[config.mk]
export PLATFORM = asap7
export DESIGN_NAME = bridge_buffer_ctrl
export DESIGN_NICKNAME = d
export VERILOG_FILES = /design/src/rtl/bridge_buffer_ctrl.sv
export SDC_FILE = /design/constraint.sdc
export NUM_CORES = 1
export LEC_CHECK = 0
export BUFFER_PORTS_ARGS = -buffer_cell BUFx2_ASAP7_75t_R
export CAP_MARGIN = 20
export CORE_MARGIN = 0.75
export CORE_UTILIZATION = 55
export CORNER = WC
export DETAILED_ROUTE_END_ITERATION = 10
export PLACE_DENSITY = 0.8
export SLEW_MARGIN = 20
export SYNTH_ARGS = -nofsm -noshare
export SYNTH_HDL_FRONTEND = slang
export SYNTH_SLANG_ARGS = --single-unit
[constraint.sdc]
# times in ps, capacitances in fF
create_clock -name clk -period 550 [get_ports clk]
set_input_delay 82.5 -clock clk [delete_from_list [all_inputs] [get_ports clk]]
set_output_delay 82.5 -clock clk [all_outputs]
set_load 3 [all_outputs]
[src/rtl/bridge_buffer_ctrl.sv]
// -----------------------------------------------------------------------------
// bridge_buffer_ctrl
//
// Sequences a dual-port word buffer between a linear-projection producer and a
// systolic-array consumer. The controller fills a tile of TOTAL_DEPTH words
// through port A. It then drains the tile through port B. Each stored word is
// presented as TOTAL_MODULES consecutive slices, and the downstream slice mux
// picks the current slice using slicing_idx.
//
// Ports
//   clk          : single clock, rising-edge active
//   rst          : synchronous active-high reset
//   in_valid     : producer word present on buffer din
//   in_ready     : controller accepts a write this cycle (FILL only)
//   out_ready    : systolic array accepts the current slice
//   out_valid    : buffer dout slice is valid (STREAM only)
//   clear        : synchronous abort of the current tile
//   ena/wea      : buffer port-A enable / write enable
//   enb          : buffer port-B enable (one-cycle read issue)
//   addra/addrb  : buffer write / read address
//   slicing_idx  : slice select for the registered read word
//   tile_done    : one-cycle pulse at the end of a tile drain
// -----------------------------------------------------------------------------
module bridge_buffer_ctrl #(
  parameter int ADDR_WIDTH    = 8,
  parameter int TOTAL_DEPTH   = 12,
  parameter int TOTAL_MODULES = 4,
  localparam int SLICE_W      = $clog2(TOTAL_MODULES)
) (
  input  logic                  clk,
  input  logic                  rst,
  input  logic                  in_valid,
  output logic                  in_ready,
  input  logic                  out_ready,
  output logic                  out_valid,
  input  logic                  clear,
  output logic                  ena,
  output logic                  wea,
  output logic                  enb,
  output logic [ADDR_WIDTH-1:0] addra,
  output logic [ADDR_WIDTH-1:0] addrb,
  output logic [SLICE_W-1:0]    slicing_idx,
  output logic                  tile_done
);

  localparam logic [ADDR_WIDTH-1:0] LAST_ADDR  = ADDR_WIDTH'(TOTAL_DEPTH - 1);
  localparam logic [ADDR_WIDTH-1:0] ADDR_ONE   = ADDR_WIDTH'(1);
  localparam logic [SLICE_W-1:0]    LAST_SLICE = SLICE_W'(TOTAL_MODULES - 1);
  localparam logic [SLICE_W-1:0]    SLICE_ONE  = SLICE_W'(1);

  typedef enum logic [2:0] {
    S_IDLE   = 3'd0,
    S_FILL   = 3'd1,
    S_PRIME  = 3'd2,
    S_STREAM = 3'd3,
    S_DONE   = 3'd4
  } state_e;

  state_e                  state_q, state_d;
  logic [ADDR_WIDTH-1:0]   wr_cnt_q, wr_cnt_d;
  logic [ADDR_WIDTH-1:0]   rd_addr_q, rd_addr_d;
  logic [SLICE_W-1:0]      slice_q, slice_d;

  // State register and counters
  always_ff @(posedge clk) begin
    if (rst) begin
      state_q   <= S_IDLE;
      wr_cnt_q  <= '0;
      rd_addr_q <= '0;
      slice_q   <= '0;
    end else begin
      state_q   <= state_d;
      wr_cnt_q  <= wr_cnt_d;
      rd_addr_q <= rd_addr_d;
      slice_q   <= slice_d;
    end
  end

  // Next-state and counter update; clear overrides any handshake this cycle
  always_comb begin
    state_d   = state_q;
    wr_cnt_d  = wr_cnt_q;
    rd_addr_d = rd_addr_q;
    slice_d   = slice_q;
    if (clear) begin
      state_d   = S_FILL;
      wr_cnt_d  = '0;
      rd_addr_d = '0;
      slice_d   = '0;
    end else begin
      case (state_q)
        S_IDLE: begin
          state_d = S_FILL;
        end
        S_FILL: begin
          if (in_valid) begin
            if (wr_cnt_q == LAST_ADDR) begin
              wr_cnt_d  = '0;
              rd_addr_d = '0;
              state_d   = S_PRIME;
            end else begin
              wr_cnt_d = wr_cnt_q + ADDR_ONE;
            end
          end else begin
            state_d = S_FILL;
          end
        end
        // One-cycle read latency: the word registered here is held in STREAM
        S_PRIME: begin
          state_d = S_STREAM;
        end
        S_STREAM: begin
          if (out_ready) begin
            if (slice_q == LAST_SLICE) begin
              slice_d = '0;
              if (rd_addr_q == LAST_ADDR) begin
                state_d = S_DONE;
              end else begin
                rd_addr_d = rd_addr_q + ADDR_ONE;
                state_d   = S_PRIME;
              end
            end else begin
              slice_d = slice_q + SLICE_ONE;
            end
          end else begin
            state_d = S_STREAM;
          end
        end
        S_DONE: begin
          state_d = S_FILL;
        end
        default: begin
          state_d   = S_IDLE;
          wr_cnt_d  = '0;
          rd_addr_d = '0;
          slice_d   = '0;
        end
      endcase
    end
  end

  // Output decode: strobes follow the state directly, so the buffer sees the
  // write enable in the same cycle as the handshake. A write or end-of-tile
  // pulse coinciding with clear is suppressed because that tile is discarded.
  // Reset forces every output low, even before the state register has settled.
  always_comb begin
    in_ready    = 1'b0;
    ena         = 1'b0;
    wea         = 1'b0;
    enb         = 1'b0;
    out_valid   = 1'b0;
    tile_done   = 1'b0;
    addra       = '0;
    addrb       = '0;
    slicing_idx = '0;
    if (rst) begin
      in_ready    = 1'b0;
      ena         = 1'b0;
      wea         = 1'b0;
      enb         = 1'b0;
      out_valid   = 1'b0;
      tile_done   = 1'b0;
      addra       = '0;
      addrb       = '0;
      slicing_idx = '0;
    end else begin
      in_ready    = (state_q == S_FILL);
      ena         = (state_q == S_FILL) && in_valid && !clear;
      wea         = (state_q == S_FILL) && in_valid && !clear;
      enb         = (state_q == S_PRIME);
      out_valid   = (state_q == S_STREAM);
      tile_done   = (state_q == S_DONE) && !clear;
      addra       = wr_cnt_q;
      addrb       = rd_addr_q;
      slicing_idx = slice_q;
    end
  end

endmodule

[asap7_excerpts/config.mk]
# From asap7/config.mk (excerpt)
# A value set with ?= is a default, which the design's own settings replace.
export DONT_USE_CELLS          = *x1p*_ASAP7* *xp*_ASAP7*
export DONT_USE_CELLS          += SDF* ICG*
export MIN_ROUTING_LAYER       ?= M2
export MIN_CLK_ROUTING_LAYER   ?= M4
export MAX_ROUTING_LAYER       ?= M7
[asap7_excerpts/tech.lef]
# From asap7/lef/asap7_tech_1x_201209.lef (excerpt)
LAYER M1
  TYPE ROUTING ;
  DIRECTION VERTICAL ;
  PITCH 0.036 ;
  WIDTH 0.018 ;
END M1
LAYER M2
  TYPE ROUTING ;
  DIRECTION HORIZONTAL ;
  WIDTH 0.018 ;
  PITCH 0.045 0.036 ;
END M2
LAYER M3
  TYPE ROUTING ;
  DIRECTION VERTICAL ;
  PITCH 0.036 ;
  WIDTH 0.018 ;
END M3
LAYER M4
  TYPE ROUTING ;
  DIRECTION HORIZONTAL ;
  PITCH 0.048 ;
  WIDTH 0.024 ;
END M4
LAYER M5
  TYPE ROUTING ;
  DIRECTION VERTICAL ;
  PITCH 0.048 ;
  WIDTH 0.024 ;
END M5
LAYER M6
  TYPE ROUTING ;
  DIRECTION HORIZONTAL ;
  PITCH 0.064 ;
  WIDTH 0.032 ;
END M6
LAYER M7
  TYPE ROUTING ;
  DIRECTION VERTICAL ;
  PITCH 0.064 ;
  WIDTH 0.032 ;
  TYPE ROUTING ;
  DIRECTION VERTICAL ;
END M7
# From asap7/lef/asap7sc7p5t_28_R_1x_220121a.lef (excerpt)
SITE asap7sc7p5t
  CLASS CORE ;
  SIZE 0.054 BY 0.270 ;
END asap7sc7p5t
[asap7_excerpts/setRC.tcl]
# From asap7/setRC.tcl (excerpt)
# Resistance in kohm and capacitance in fF, per um of wire. Final timing uses extracted values instead.
set_layer_rc -layer M2 -resistance 4.62311E-02 -capacitance 1.84542E-01
set_layer_rc -layer M3 -resistance 3.63251E-02 -capacitance 1.53955E-01
set_layer_rc -layer M4 -resistance 2.03083E-02 -capacitance 1.89434E-01
set_layer_rc -layer M5 -resistance 1.93005E-02 -capacitance 1.71593E-01
set_layer_rc -layer M6 -resistance 1.18619E-02 -capacitance 1.76146E-01
set_layer_rc -layer M7 -resistance 1.25311E-02 -capacitance 1.47030E-01
set_wire_rc -signal -resistance 3.23151E-02 -capacitance 1.73323E-01
set_wire_rc -clock -resistance 5.13971E-02 -capacitance 1.44549E-01
[asap7_excerpts/cells.lib]
/* Parts of the Liberty data used for synthesis and timing (excerpt, values as in the source). It
   holds, for a selection of cell families, the type with the most total area after synthesis of run
   1. It also covers part of the worst setup path after synthesis of run 1. Some of that path's arcs
   have their delay table, with only the index points near the path's slews and loads. Further
   tables are examples, with their first few index points only. All files have the units and
   conditions of the first. Everything else is left out. */
/* asap7/lib/NLDM/asap7sc7p5t_INVBUF_RVT_SS_nldm_220122.lib.gz */
library (asap7sc7p5t_INVBUF_RVT_SS_nldm_211120) {
  delay_model : table_lookup;
  capacitive_load_unit (1,ff);
  leakage_power_unit : "1pW";
  time_unit : "1ps";
  voltage_unit : "1V";
  nom_temperature : 100;
  nom_voltage : 0.63;
  operating_conditions (PVT_0P63V_100C) {
    process : 1;
    temperature : 100;
    voltage : 0.63;
  }
  lu_table_template (delay_template_7x7_x1) {
    variable_1 : input_net_transition;
    variable_2 : total_output_net_capacitance;
  }
  cell (BUFx6f_ASAP7_75t_R) {
    area : 0.1458;
    pin (Y) {
      direction : output;
      function : "A";
      timing () {
        related_pin : "A";
        timing_sense : positive_unate;
        timing_type : combinational;
        cell_rise (delay_template_7x7_x1) {
          index_1 ("20, 40");
          index_2 ("2.88, 5.76");
          values ( \
            "26.0903, 29.8465", \
            "32.6793, 36.4116" \
          );
        }
      }
    }
    pin (A) {
      direction : input;
      capacitance : 1.11924;
    }
  }
}
/* asap7/lib/NLDM/asap7sc7p5t_OA_RVT_SS_nldm_211120.lib.gz */
library (asap7sc7p5t_OA_RVT_SS_nldm_211120) {
  lu_table_template (delay_template_7x7_x1) {
    variable_1 : input_net_transition;
    variable_2 : total_output_net_capacitance;
  }
  cell (OA211x2_ASAP7_75t_R) {
    area : 0.11664;
    pin (Y) {
      direction : output;
      function : "(A1 * B * C) + (A2 * B * C)";
      timing () {
        related_pin : "A2";
        timing_sense : positive_unate;
        timing_type : combinational;
        cell_rise (delay_template_7x7_x1) {
          index_1 ("10, 20, 40, 80");
          index_2 ("1.44, 2.88, 5.76");
          values ( \
            "38.6386, 45.1171, 56.013", \
            "41.541, 48.0157, 58.9054", \
            "47.8231, 54.2805, 65.1626", \
            "58.3375, 64.9339, 75.8598" \
          );
        }
      }
    }
    pin (A1) {
      direction : input;
      capacitance : 0.452518;
    }
    pin (A2) {
      direction : input;
      capacitance : 0.481403;
    }
    pin (B) {
      direction : input;
      capacitance : 0.364942;
    }
    pin (C) {
      direction : input;
      capacitance : 0.375156;
    }
  }
  cell (OA21x2_ASAP7_75t_R) {
    area : 0.10206;
    leakage_power () {
      value : 2495.68;
    }
    pin (Y) {
      direction : output;
      function : "(A1 * B) + (A2 * B)";
      timing () {
        related_pin : "A2";
        timing_sense : positive_unate;
        timing_type : combinational;
        cell_rise (delay_template_7x7_x1) {
          index_1 ("20, 40");
          index_2 ("2.88, 5.76");
          values ( \
            "40.1702, 50.2731", \
            "46.4653, 56.5357" \
          );
        }
      }
    }
    pin (A1) {
      direction : input;
      capacitance : 0.513005;
    }
    pin (A2) {
      direction : input;
      capacitance : 0.542924;
    }
    pin (B) {
      direction : input;
      capacitance : 0.531608;
    }
  }
}
/* asap7/lib/NLDM/asap7sc7p5t_SEQ_RVT_SS_nldm_220123.lib */
library (asap7sc7p5t_SEQ_RVT_SS_nldm_220123) {
  lu_table_template (delay_template_7x7) {
    variable_1 : input_net_transition;
    variable_2 : total_output_net_capacitance;
  }
  power_lut_template (passive_power_template_7x1) {
    variable_1 : input_transition_time;
  }
  cell (DFFHQNx1_ASAP7_75t_R) {
    area : 0.2916;
    leakage_power () {
      value : 3148.24;
    }
    pin (QN) {
      direction : output;
      function : "IQN";
      timing () {
        related_pin : "CLK";
        timing_sense : non_unate;
        timing_type : rising_edge;
        cell_rise (delay_template_7x7) {
          index_1 ("5, 10");
          index_2 ("2.88, 5.76");
          values ( \
            "89.0468, 110.158", \
            "90.8545, 111.962" \
          );
        }
      }
    }
    pin (CLK) {
      direction : input;
      capacitance : 0.446638;
      internal_power () {
        when : "(!D * !QN)";
        fall_power (passive_power_template_7x1) {
          index_1 ("5, 10, 20");
          values ( \
            "0.451302, 0.449199, 0.445102" \
          );
        }
      }
    }
    pin (D) {
      direction : input;
      capacitance : 0.524726;
    }
    ff (IQN,IQNN) {
      clocked_on : "CLK";
      next_state : "!D";
    }
  }
}
/* asap7/lib/NLDM/asap7sc7p5t_SIMPLE_RVT_SS_nldm_211120.lib.gz */
library (asap7sc7p5t_SIMPLE_RVT_SS_nldm_211120) {
  lu_table_template (delay_template_7x7_x1) {
    variable_1 : input_net_transition;
    variable_2 : total_output_net_capacitance;
  }
  power_lut_template (power_template_7x7_x1) {
    variable_1 : input_transition_time;
    variable_2 : total_output_net_capacitance;
  }
  cell (AND2x2_ASAP7_75t_R) {
    area : 0.08748;
    leakage_power () {
      value : 2258.46;
    }
    pin (Y) {
      direction : output;
      function : "(A * B)";
    }
    pin (A) {
      direction : input;
      capacitance : 0.447496;
    }
    pin (B) {
      direction : input;
      capacitance : 0.490388;
    }
  }
  cell (AND4x1_ASAP7_75t_R) {
    area : 0.10206;
    pin (Y) {
      direction : output;
      function : "(A * B * C * D)";
      timing () {
        related_pin : "B";
        timing_sense : positive_unate;
        timing_type : combinational;
        cell_rise (delay_template_7x7_x1) {
          index_1 ("10, 20, 40, 80");
          index_2 ("0.72, 1.44, 2.88");
          values ( \
            "42.3584, 48.8892, 59.8913", \
            "44.5637, 51.158, 62.1317", \
            "49.3543, 55.7968, 66.75", \
            "57.5649, 64.2542, 75.4826" \
          );
        }
      }
    }
    pin (A) {
      direction : input;
      capacitance : 0.553061;
    }
    pin (B) {
      direction : input;
      capacitance : 0.510941;
    }
    pin (C) {
      direction : input;
      capacitance : 0.507309;
    }
    pin (D) {
      direction : input;
      capacitance : 0.526481;
    }
  }
  cell (AND5x2_ASAP7_75t_R) {
    area : 0.2916;
    pin (Y) {
      direction : output;
      function : "(A * B * C * D * E)";
      timing () {
        related_pin : "D";
        timing_sense : positive_unate;
        timing_type : combinational;
        cell_rise (delay_template_7x7_x1) {
          index_1 ("20, 40");
          index_2 ("5.76, 11.52");
          values ( \
            "77.0721, 97.7209", \
            "81.3742, 102.07" \
          );
        }
      }
    }
    pin (A) {
      direction : input;
      capacitance : 0.930814;
    }
    pin (B) {
      direction : input;
      capacitance : 0.885103;
    }
    pin (C) {
      direction : input;
      capacitance : 0.912315;
    }
    pin (D) {
      direction : input;
      capacitance : 0.881985;
    }
    pin (E) {
      direction : input;
      capacitance : 0.86807;
    }
  }
  cell (NOR2x1_ASAP7_75t_R) {
    area : 0.08748;
    leakage_power () {
      value : 1352.53;
    }
    pin (Y) {
      direction : output;
      function : "(!A * !B)";
      internal_power () {
        related_pin : "B";
        rise_power (power_template_7x7_x1) {
          index_1 ("5, 10");
          index_2 ("0.72, 1.44");
          values ( \
            "0.179063, 0.181669", \
            "0.174262, 0.177388" \
          );
        }
      }
    }
    pin (A) {
      direction : input;
      capacitance : 0.940205;
    }
    pin (B) {
      direction : input;
      capacitance : 0.955654;
    }
  }
}
# Word-level counts from Yosys, hierarchy flattened
# Index checks and enable logic that the tools add are counted.
# totals
register_bits,21
output_inout_bits,24
# op_classes
addsub,3
eq_ne,16
muxes,27
n_bitwise,3
reduce_logical,15
# ops
operator,n
8-bit 2-to-1 mux,9
8-bit case mux with 3 select lines,1
8-bit by 1-bit adder with 8-bit output (second input constant),2
8-bit by 4-bit equality test with 1-bit output (second input constant),2
8-bit case mux with 2 select lines,1
3-bit 2-to-1 mux,5
3-bit case mux with 4 select lines,1
2-bit inequality test (second input constant),5
4-bit inequality test (second input constant),2
2-bit AND reduction,4
4-bit OR reduction,2
3-bit by 2-bit equality test with 1-bit output (second input constant),2
1-bit 2-to-1 mux,6
2-bit 2-to-1 mux,3
3-bit inequality test (second input constant),2
6-bit AND reduction,1
2-bit case mux with 2 select lines,1
2-bit OR reduction,2
3-bit by 1-bit equality test with 1-bit output (second input constant),1
3-bit equality test (second input constant),1
1-bit logical AND,3
3-bit zero test,1
1-bit NOT,3
3-bit OR reduction,1
3 further kinds,3

# Longest topological paths before layout
# Gate-level depths: netlist of run 1.
# logic_depth
word_depth,6
mapped_depth,8
mapped_depth_nobuf,5

# Least setup slack after synthesis of run 1
# Ideal clock, no wire load.
# synth_timing
path_type,reg2reg
startpoint,reg wr_cnt_q[5]
endpoint,reg rd_addr_q[3]
arrival_ps,377.9
required_ps,523.1
path_slack_ps,145.3
path_stages_with_launch,7
synth_period_minus_slack_ps,404.7
path_cell_list,DFFHQNx1 > AND4x1 > AND5x2 > OA21x2 > AND4x1 > OA211x2 > BUFx6f
# synth_between
elab_chain_len,3
# synth_lines
item,line,text
"start, declared",60,"logic [ADDR_WIDTH-1:0] wr_cnt_q, wr_cnt_d;"
"start signal, assigned",73,wr_cnt_q <= wr_cnt_d;
8-bit by 4-bit equality test with 1-bit output,97,if (wr_cnt_q == LAST_ADDR) begin
2-bit inequality test (no source line),-,
6-bit AND reduction (no source line),-,
"end signal, assigned",74,rd_addr_q <= rd_addr_d;
"end, declared",61,"logic [ADDR_WIDTH-1:0] rd_addr_q, rd_addr_d;"
# Every way passes these cells.
# A chain may end at the register's enable or synchronous reset.

# Worst setup path in the final report of run 1
# layout_timing
startpoint,reg state_q[1]
endpoint,out out_valid
# layout_between
elab_chain_len,2
# layout_lines
item,line,text
"start, declared",59,"state_e state_q, state_d;"
"start signal, assigned",72,state_q <= state_d;
3-bit by 2-bit equality test with 1-bit output,171,out_valid = (state_q == S_STREAM);
1-bit 2-to-1 mux,156,if (rst) begin
"end, declared",35,"output logic out_valid,"
# Every way passes these cells.

# The excerpt's cells in the synthesized netlist of run 1
# synth_cell_usage
cell,n,area_um2
DFFHQNx1,21,6.124
NOR2x1,23,2.012
AND2x2,14,1.225
OA21x2,12,1.225
BUFx6f,5,0.729
AND4x1,7,0.714
AND5x2,1,0.292
OA211x2,2,0.233
other types (25),88,8.558
all cells,173,21.112

# Slew, load and delay along the worst setup path after synthesis of run 1
# Ideal clock, no wire load.
# synth_path_start
path_type,reg2reg
launch_clk_at_ps,0.0
# synth_arcs
cell,pins,edges,input_slew_ps,load_cap_fF,arc_delay_ps
DFFHQNx1,CLK to QN,rise to rise,0.0,3.75,93.6
AND4x1,B to Y,rise to rise,70.4,1.39,61.8
AND5x2,D to Y,rise to rise,33.4,1.42,64.4
OA21x2,A2 to Y,rise to rise,25.7,4.44,47.4
AND4x1,B to Y,rise to rise,39.5,0.48,47.1
OA211x2,A2 to Y,rise to rise,20.2,1.12,40.2
BUFx6f,A to Y,rise to rise,21.2,0.52,23.4
# synth_capture
arrival_ps,377.9
required_ps,523.1
path_slack_ps,145.3

==> results of run 1 <==
## synth_stat cells, drive strengths merged
cell and instances:
NOR2 23, XNOR2 1, OR2 2, OR4 3
OA211 2, AND2 14, AO211 2, AND3 12
INV 17, AOI21 3, OA31 1, XOR2 3
AND4 8, OAI22 1, DFFHQN 21, NOR3 3
AND5 3, OA221 1, BUF 15, OR5 1
OA21 12, OR3 8, OAI21 3, AO21 5
AO32 3, NAND2 6
## registers in the layout (all words and copies together) (netlist names)
| register | count |
|---|---|
| wr_cnt_q | 8 |
| slice_q | 2 |
| state_q | 3 |
| rd_addr_q | 8 |
## metrics by stage
| step | worst slack, ps | hold slack [ps] | cells | power, mW | cell area, um^2 |
|---|---|---|---|---|---|
| finish | 24.8 | 43.7 | 236 | 0.0603 | 23.3 |
| global route | 7.57 | 38.8 | 236 | 0.0618 | 23.3 |
| detailed placement | 114 | 114 | 232 | 0.0452 | 23.0 |
| global placement | 120 | 111 | 232 | 0.0451 | 23.0 |
| CTS | 24.4 | 42.1 | 236 | 0.0606 | 23.3 |
| floorplan | 145 | 95.0 | 173 | 0.0442 | 21.1 |
## cell families (layout without fill, tap and decap cells)
kind of cell	count (synthesis)	after routing	synth area share [%]
AO/OA/AOI/OAI	33	33	19.0
XOR/XNOR	4	4	3.04
buffers and inverters	32	51	11.3
flip-flops	21	21	29.0
AND/OR/NAND/NOR	83	83	37.7
## final cells by class
| type | count | area [um^2] | area share [%] |
|---|---|---|---|
| Clock buffer | 4 | 0.292 | 1.25 |
| Sequential cell | 21 | 6.12 | 26.3 |
| Inverter | 17 | 0.816 | 3.50 |
| Multi-Input combinational cell | 120 | 12.6 | 54.1 |
| Timing Repair Buffer | 30 | 2.19 | 9.38 |
| Tap cell | 44 | 1.28 | 5.50 |
## how the worst min path moves through the flow
stage               cells after the start  slack (ps)                startpoint                       end
floorplan                               1          95                 out_ready   state_q[2]$_SDFFE_PP0P_
global placement                        2         111  wr_cnt_q[6]$_SDFFE_PP0P_  wr_cnt_q[6]$_SDFFE_PP0P_
detailed placement                      2         114  wr_cnt_q[1]$_SDFFE_PP0P_  wr_cnt_q[1]$_SDFFE_PP0P_
CTS                                     2          42                     clear   state_q[0]$_SDFFE_PP0P_
global route                            2          39                     clear   state_q[0]$_SDFFE_PP0P_
finish                                  2          44                     clear   state_q[0]$_SDFFE_PP0P_
## routing by layer
metal,vias up,GRT usage [%]
M1,628,-
M2,782,18.4
M3,78,16.6
M4,19,1.72
M5,0,2.96
M6,0,0
M7,-,0
## where the power goes
group | internal (mW) | switching [mW] | leakage, nW
combinational | 0.00296 | 0.00413 | 260
sequential | 0.0355 | 0.000678 | 53.3
clock | 0.00578 | 0.0109 | 3.77
==> impl_results.md, run 1 <==
* Outcome: complete, no violations
* Cell breakdown of the critical path: INVx1, AND3x1, AND2x2, BUFx2
* Pin count of the biggest net entering global routing at 17
* Clock Sink Count at 21
* First-pass iteration count of the detailed router at 2
* Yosys top cell area share at 29.0%
* Crit-path max FO at 11
* Setup crit end: out_valid
* # fillers at 215
* Vias at 1,507
* CTS HTree Levels at 1
* GRT Total Usage at 8.21%
* CTS buffer count at 3
* Final Setup Violations at 0
* Startpoint Class: flip-flop
* Part of the cycle the worst path needs at 95.5%
* RSZ-0062 raised after global routing: false
* Vias in the first global route at 1,469
* Flop2flop setup slack at 115 ps
* I/O Pins at 29
* Syn avg cell area at 0.122 um^2
* Die Area at 59.2 um^2
* Commonest non-fill, non-tap cell in the layout: BUFx2
* Starting Density at 57.7%
* DIE WIDTH at 7.70 um
* Ant diodes at 0
* Post-CTS Setup Bufs at 0
* Routed len/inst at 1.58 um
* Max stage delay cell, worst path: DFFHQNx1
* RePlAce Congestion at 0.494
* CP peak stage delay at 144 ps
* DRT iter0 DRCs at 24
* Slew @ Worst Pin at 150 ps
* Min Tclk post-route at 525 ps
* First-pass GRT wire length at 623 um
* DRT Wirelength at 374 um
* Vias per cell at 6.39
* Buf+Inv Stages, Crit Path at 2
* Pwr per Cell Area at 2590 nW/um^2
* Leak Pwr at 317 nW
* Synth cell types at 33
* Post-route ant nets at 0
* Layout overhead on the synthesized area at 10.4%
* Top Layer Used: M5
* Worst skew pair latency at 71 ps
* # port buffers at 28
* Crit. End Element: output pin
* Fmax at 1900 MHz
* Die Height at 7.70 um
* Largest cells by area after synthesis: DFFHQNx1 29%, NOR2x1 9.5%, AND2x2 5.8%
* Final TNS setup at 0 ps
* Largest delay contributor family on the critical path: flip-flops
* Arrival @ worst endpoint at 443 ps
* Yosys warnings at 1
* Post-cts sizing count at 0
* RR Endpoint: rd_addr_q[2]$_SDFFE_PP0P_
* Routed M2 length at 153 um
* Core area at 36.6 um^2
* Reg-to-Reg Start: state_q[1]$_SDFFE_PP0P_
* Commonest non-fill, non-tap cells in the layout: 34 x BUFx2, 23 x NOR2x1, 21 x DFFHQNx1
* Drc violations at 0
* M4 wire length at 30 um
* CP Depth at 4
* HP Class: in -> reg
* Gr ovfl total at 0
* Clock root cell: BUFx2
* Mapped Cells at 173
* Slew Limit Headroom at 53.2%
* Synth Net Count at 178
* Synthesized flop and latch total at 21
* Share of cells above drive strength 1 at 39.6%
* Post-CTS Hold Buffers at 0
* Worst-path clk slew at 55 ps
* Total of max-cap violations at 0
* CTS tree: done
* Final core utilization at 63.8%
* Worst Skew at 6.64 ps
* R2R cell count at 5
* Final Hold Vio Count at 0
* CP required at 468 ps
* Post-synth top area cell: DFFHQNx1
* Post-Syn Area at 21.1 um^2
* Crit Path Class: reg -> out
* Layout Nets at 198
* Clk buf depth at 2
* VDD IR-drop max at 0.00116 V
* Sequential share of the synthesized area at 29.0%
* # rows at 22
* M3 wire len at 179 um
* Setup crit start: state_q[1]$_SDFFE_PP0P_
* Dpl hpwl at 291 um
* Max Transition Viols Final at 0
No activity file was read; power rests on OpenSTA's default activity.
==> run 2, diff against run 1 <==
--- a/config.mk
+++ b/config.mk
@@ -7,11 +7,13 @@
 export LEC_CHECK = 0
 export BUFFER_PORTS_ARGS = -buffer_cell BUFx2_ASAP7_75t_R
 export CAP_MARGIN = 20
+export CELL_PAD_IN_SITES_DETAIL_PLACEMENT = 0
+export CELL_PAD_IN_SITES_GLOBAL_PLACEMENT = 1
 export CORE_MARGIN = 0.75
-export CORE_UTILIZATION = 55
+export CORE_UTILIZATION = 43
 export CORNER = WC
 export DETAILED_ROUTE_END_ITERATION = 10
-export PLACE_DENSITY = 0.8
+export PLACE_DENSITY_LB_ADDON = 0.1
 export SLEW_MARGIN = 20
 export SYNTH_ARGS = -nofsm -noshare
 export SYNTH_HDL_FRONTEND = slang
==> run 2 against run 1 <==
Compared with the run above:
- first-iteration DRC count is 17% lower
- count of clock-buffer cells in the layout stayed put
- critical path depth stayed put
- via count is 3.5% higher
- utilization is 14 points lower
- highest routed layer unchanged
- sequential power hardly changed
- die area is 22% higher
- critical path type unchanged
- worst hold slack worse by 4.1 ps
==> impl_results.md, run 2 (same netlist as run 1, synthesis figures left out) <==
* DRT iter0 DRCs at 20 (-17%)
* M3 wire len at 185 um (+3.4%)
* Leak Pwr at 320 nW (+1.0%)
* Power share of the combinational group at 11.3% (-0.9 points)
* Dpl ws at 113 ps (-0.971 ps)
* Post-CTS Hold Buffers at 0 (unchanged)
* First-pass GRT wire length at 630 um (+1.1%)
* Routed len/inst at 1.61 um (+1.7%)
* Core area at 47.0 um^2 (+29%)
* DRT Wirelength at 390 um (+4.3%)
* Pwr per Cell Area at 2770 nW/um^2 (+7.2%)
* Worst Skew at 8.44 ps (+1.79 ps)
* Cell internal pwr at 0.0489 mW (+10%)
* I/O Pins at 29 (unchanged)
* Reg-to-Reg Start: state_q[1]$_SDFFE_PP0P_
* Worst-path clk slew at 62 ps (+7 ps)
* CP required at 468 ps (about the same)
* Worst skew pair latency at 72 ps (about the same)
* CTS buffer count at 3 (unchanged)
* Max stage delay cell, worst path: DFFHQNx1
* Clock power frac at 33.3% (+5.6 points)
* Share of cells above drive strength 1 at 39.6% (unchanged)
* VDD IR-drop max at 0.00107 V (-8.1%)
* Setup ws final at 24.9 ps (+0.0975 ps)
* First-pass iteration count of the detailed router at 2 (unchanged)
* Die Area at 72.4 um^2 (+22%)
* CTS tree: done
* Post-CTS Setup Bufs at 0 (unchanged)
* # port buffers at 28 (unchanged)
* GRT Total Usage at 7.03% (-1.2 points)
* Crit. End Element: output pin
* Layout Nets at 198 (unchanged)
* Crit Path Class: reg -> out
* Layout overhead on the synthesized area at 11.9%
* Startpoint Class: flip-flop
* Max Transition Viols Final at 0 (unchanged)
* Routed M2 length at 160 um (+4.6%)
* Vias per cell at 6.44 (+0.89%)
* Starting Density at 44.9% (-13 points)
* Part of the cycle the worst path needs at 95.5% (about the same)
* # rows at 25 (+14%)
* Setup crit start: state_q[1]$_SDFFE_PP0P_
* Final Setup Violations at 0 (unchanged)
* Clock root cell: BUFx2
* Commonest non-fill, non-tap cell in the layout: BUFx2
* Ant diodes at 0 (unchanged)
* M4 wire length at 28 um (-6.7%)
* Die Height at 8.51 um (+11%)
* Arrival @ worst endpoint at 443 ps (about the same)
* Post-cts sizing count at 0 (unchanged)
* Fmax at 1900 MHz (about the same)
* CTS HTree Levels at 1 (unchanged)
* DIE WIDTH at 8.51 um (+11%)
* Sw Share at 24.9% (-1.2 points)
* Clk buf depth at 2 (unchanged)
* Cell breakdown of the critical path: INVx1, AND3x1, AND2x2, BUFx2
* Drc violations at 0 (unchanged)
* Min Tclk post-route at 525 ps (-0.0975 ps)
* Post-route ant nets at 0 (unchanged)
* Dpl hpwl at 299 um (+2.8%)
* Hold wc startpoint: clear
* Gr ovfl total at 0 (unchanged)
* Biggest regs: rd_addr_q: 8 flops, wr_cnt_q: 8 flops, state_q: 3 flops
* Slew Limit Headroom at 51.7% (-1.5 points)
* HP Class: in -> reg
* CP peak stage delay at 142 ps (-2 ps)
* Vias at 1,559 (+3.5%)
* Total of max-cap violations at 0 (unchanged)
* Crit-path max FO at 11 (unchanged)
* Seq pwr share at 55.4% (-4.7 points)
* P_sw at 0.0163 mW (+3.5%)
* Vias in the first global route at 1,470 (+0.068%)
* RePlAce Congestion at 0.538 (+9.1%)
* Final Hold Vio Count at 0 (unchanged)
* Outcome: complete, no violations
* Slew @ Worst Pin at 155 ps (+4.93 ps)
* Final TNS setup at 0 ps (unchanged)
* Clock Sink Count at 21 (unchanged)
* RSZ-0062 raised after global routing: false
* Pin count of the biggest net entering global routing at 19 (+2)
* Commonest non-fill, non-tap cells in the layout: 33 x BUFx2, 23 x NOR2x1, 21 x DFFHQNx1
==> run 2: final cells by class <==
cell class / instances / area (um^2)
clock buffer: 4 / 0.423
fill: 279 / 23.4
inverter: 17 / 0.816
multi-input combinational: 120 / 12.6
sequential: 21 / 6.12
tap: 50 / 1.46
timing repair buffer: 30 / 2.19
==> run 2: final timing paths <==
kind                            cells after the start                        end  slack (ps)
worst min register to register                      2   wr_cnt_q[6]$_SDFFE_PP0P_         113
worst min-delay path                                2    state_q[0]$_SDFFE_PP0P_          40
worst max register to register                      5  rd_addr_q[2]$_SDFFE_PP0P_         115
worst max-delay path                                4                  out_valid          25
==> run 2: per-stage QoR <==
stage               std cells  total power, mW  util, %  cell area, um^2  hold slack [ps]
CTS                       242           0.0662     50.2             23.6             36.8
floorplan                 173           0.0442        -             21.1             95.0
global placement          238           0.0452     49.3             23.2              111
detailed placement        238           0.0452     49.3             23.2              114
finish                    242           0.0655     50.2             23.6             39.5
global route              242           0.0673     50.2             23.6             34.7
==> run 2: routing by layer <==
metal | track usage, % | up-vias | share of wire, %
M1 | - | 628 | -
M2 | 15.2 | 837 | 41
M3 | 14.3 | 73 | 47
M4 | 2.15 | 21 | 7.2
M5 | 2.44 | 0 | 3.8
M6 | 0 | 0 | 0
M7 | 0 | - | 0
==> run 2: worst max-delay path: cells and delay by family, from the launching register on <==
| kind | cells | cell delay [ps] |
|---|---|---|
| buffers and inverters | 2 | 92 |
| flip-flops | 1 | 142 |
| AND/OR/NAND/NOR | 2 | 138 |
==> run 2: power by group through the flow <==
stage / Sequential (mW) / Clock [mW] / Combinational, mW
4_1_cts: 0.0363 / 0.0225 / 0.00746
6_report: 0.0363 / 0.0218 / 0.00741
3_5_place_dp: 0.0378 / 0 / 0.00741
2_1_floorplan: 0.0373 / 0 / 0.00684
3_3_place_gp: 0.0378 / 0 / 0.00743
5_1_grt: 0.0363 / 0.0231 / 0.00779
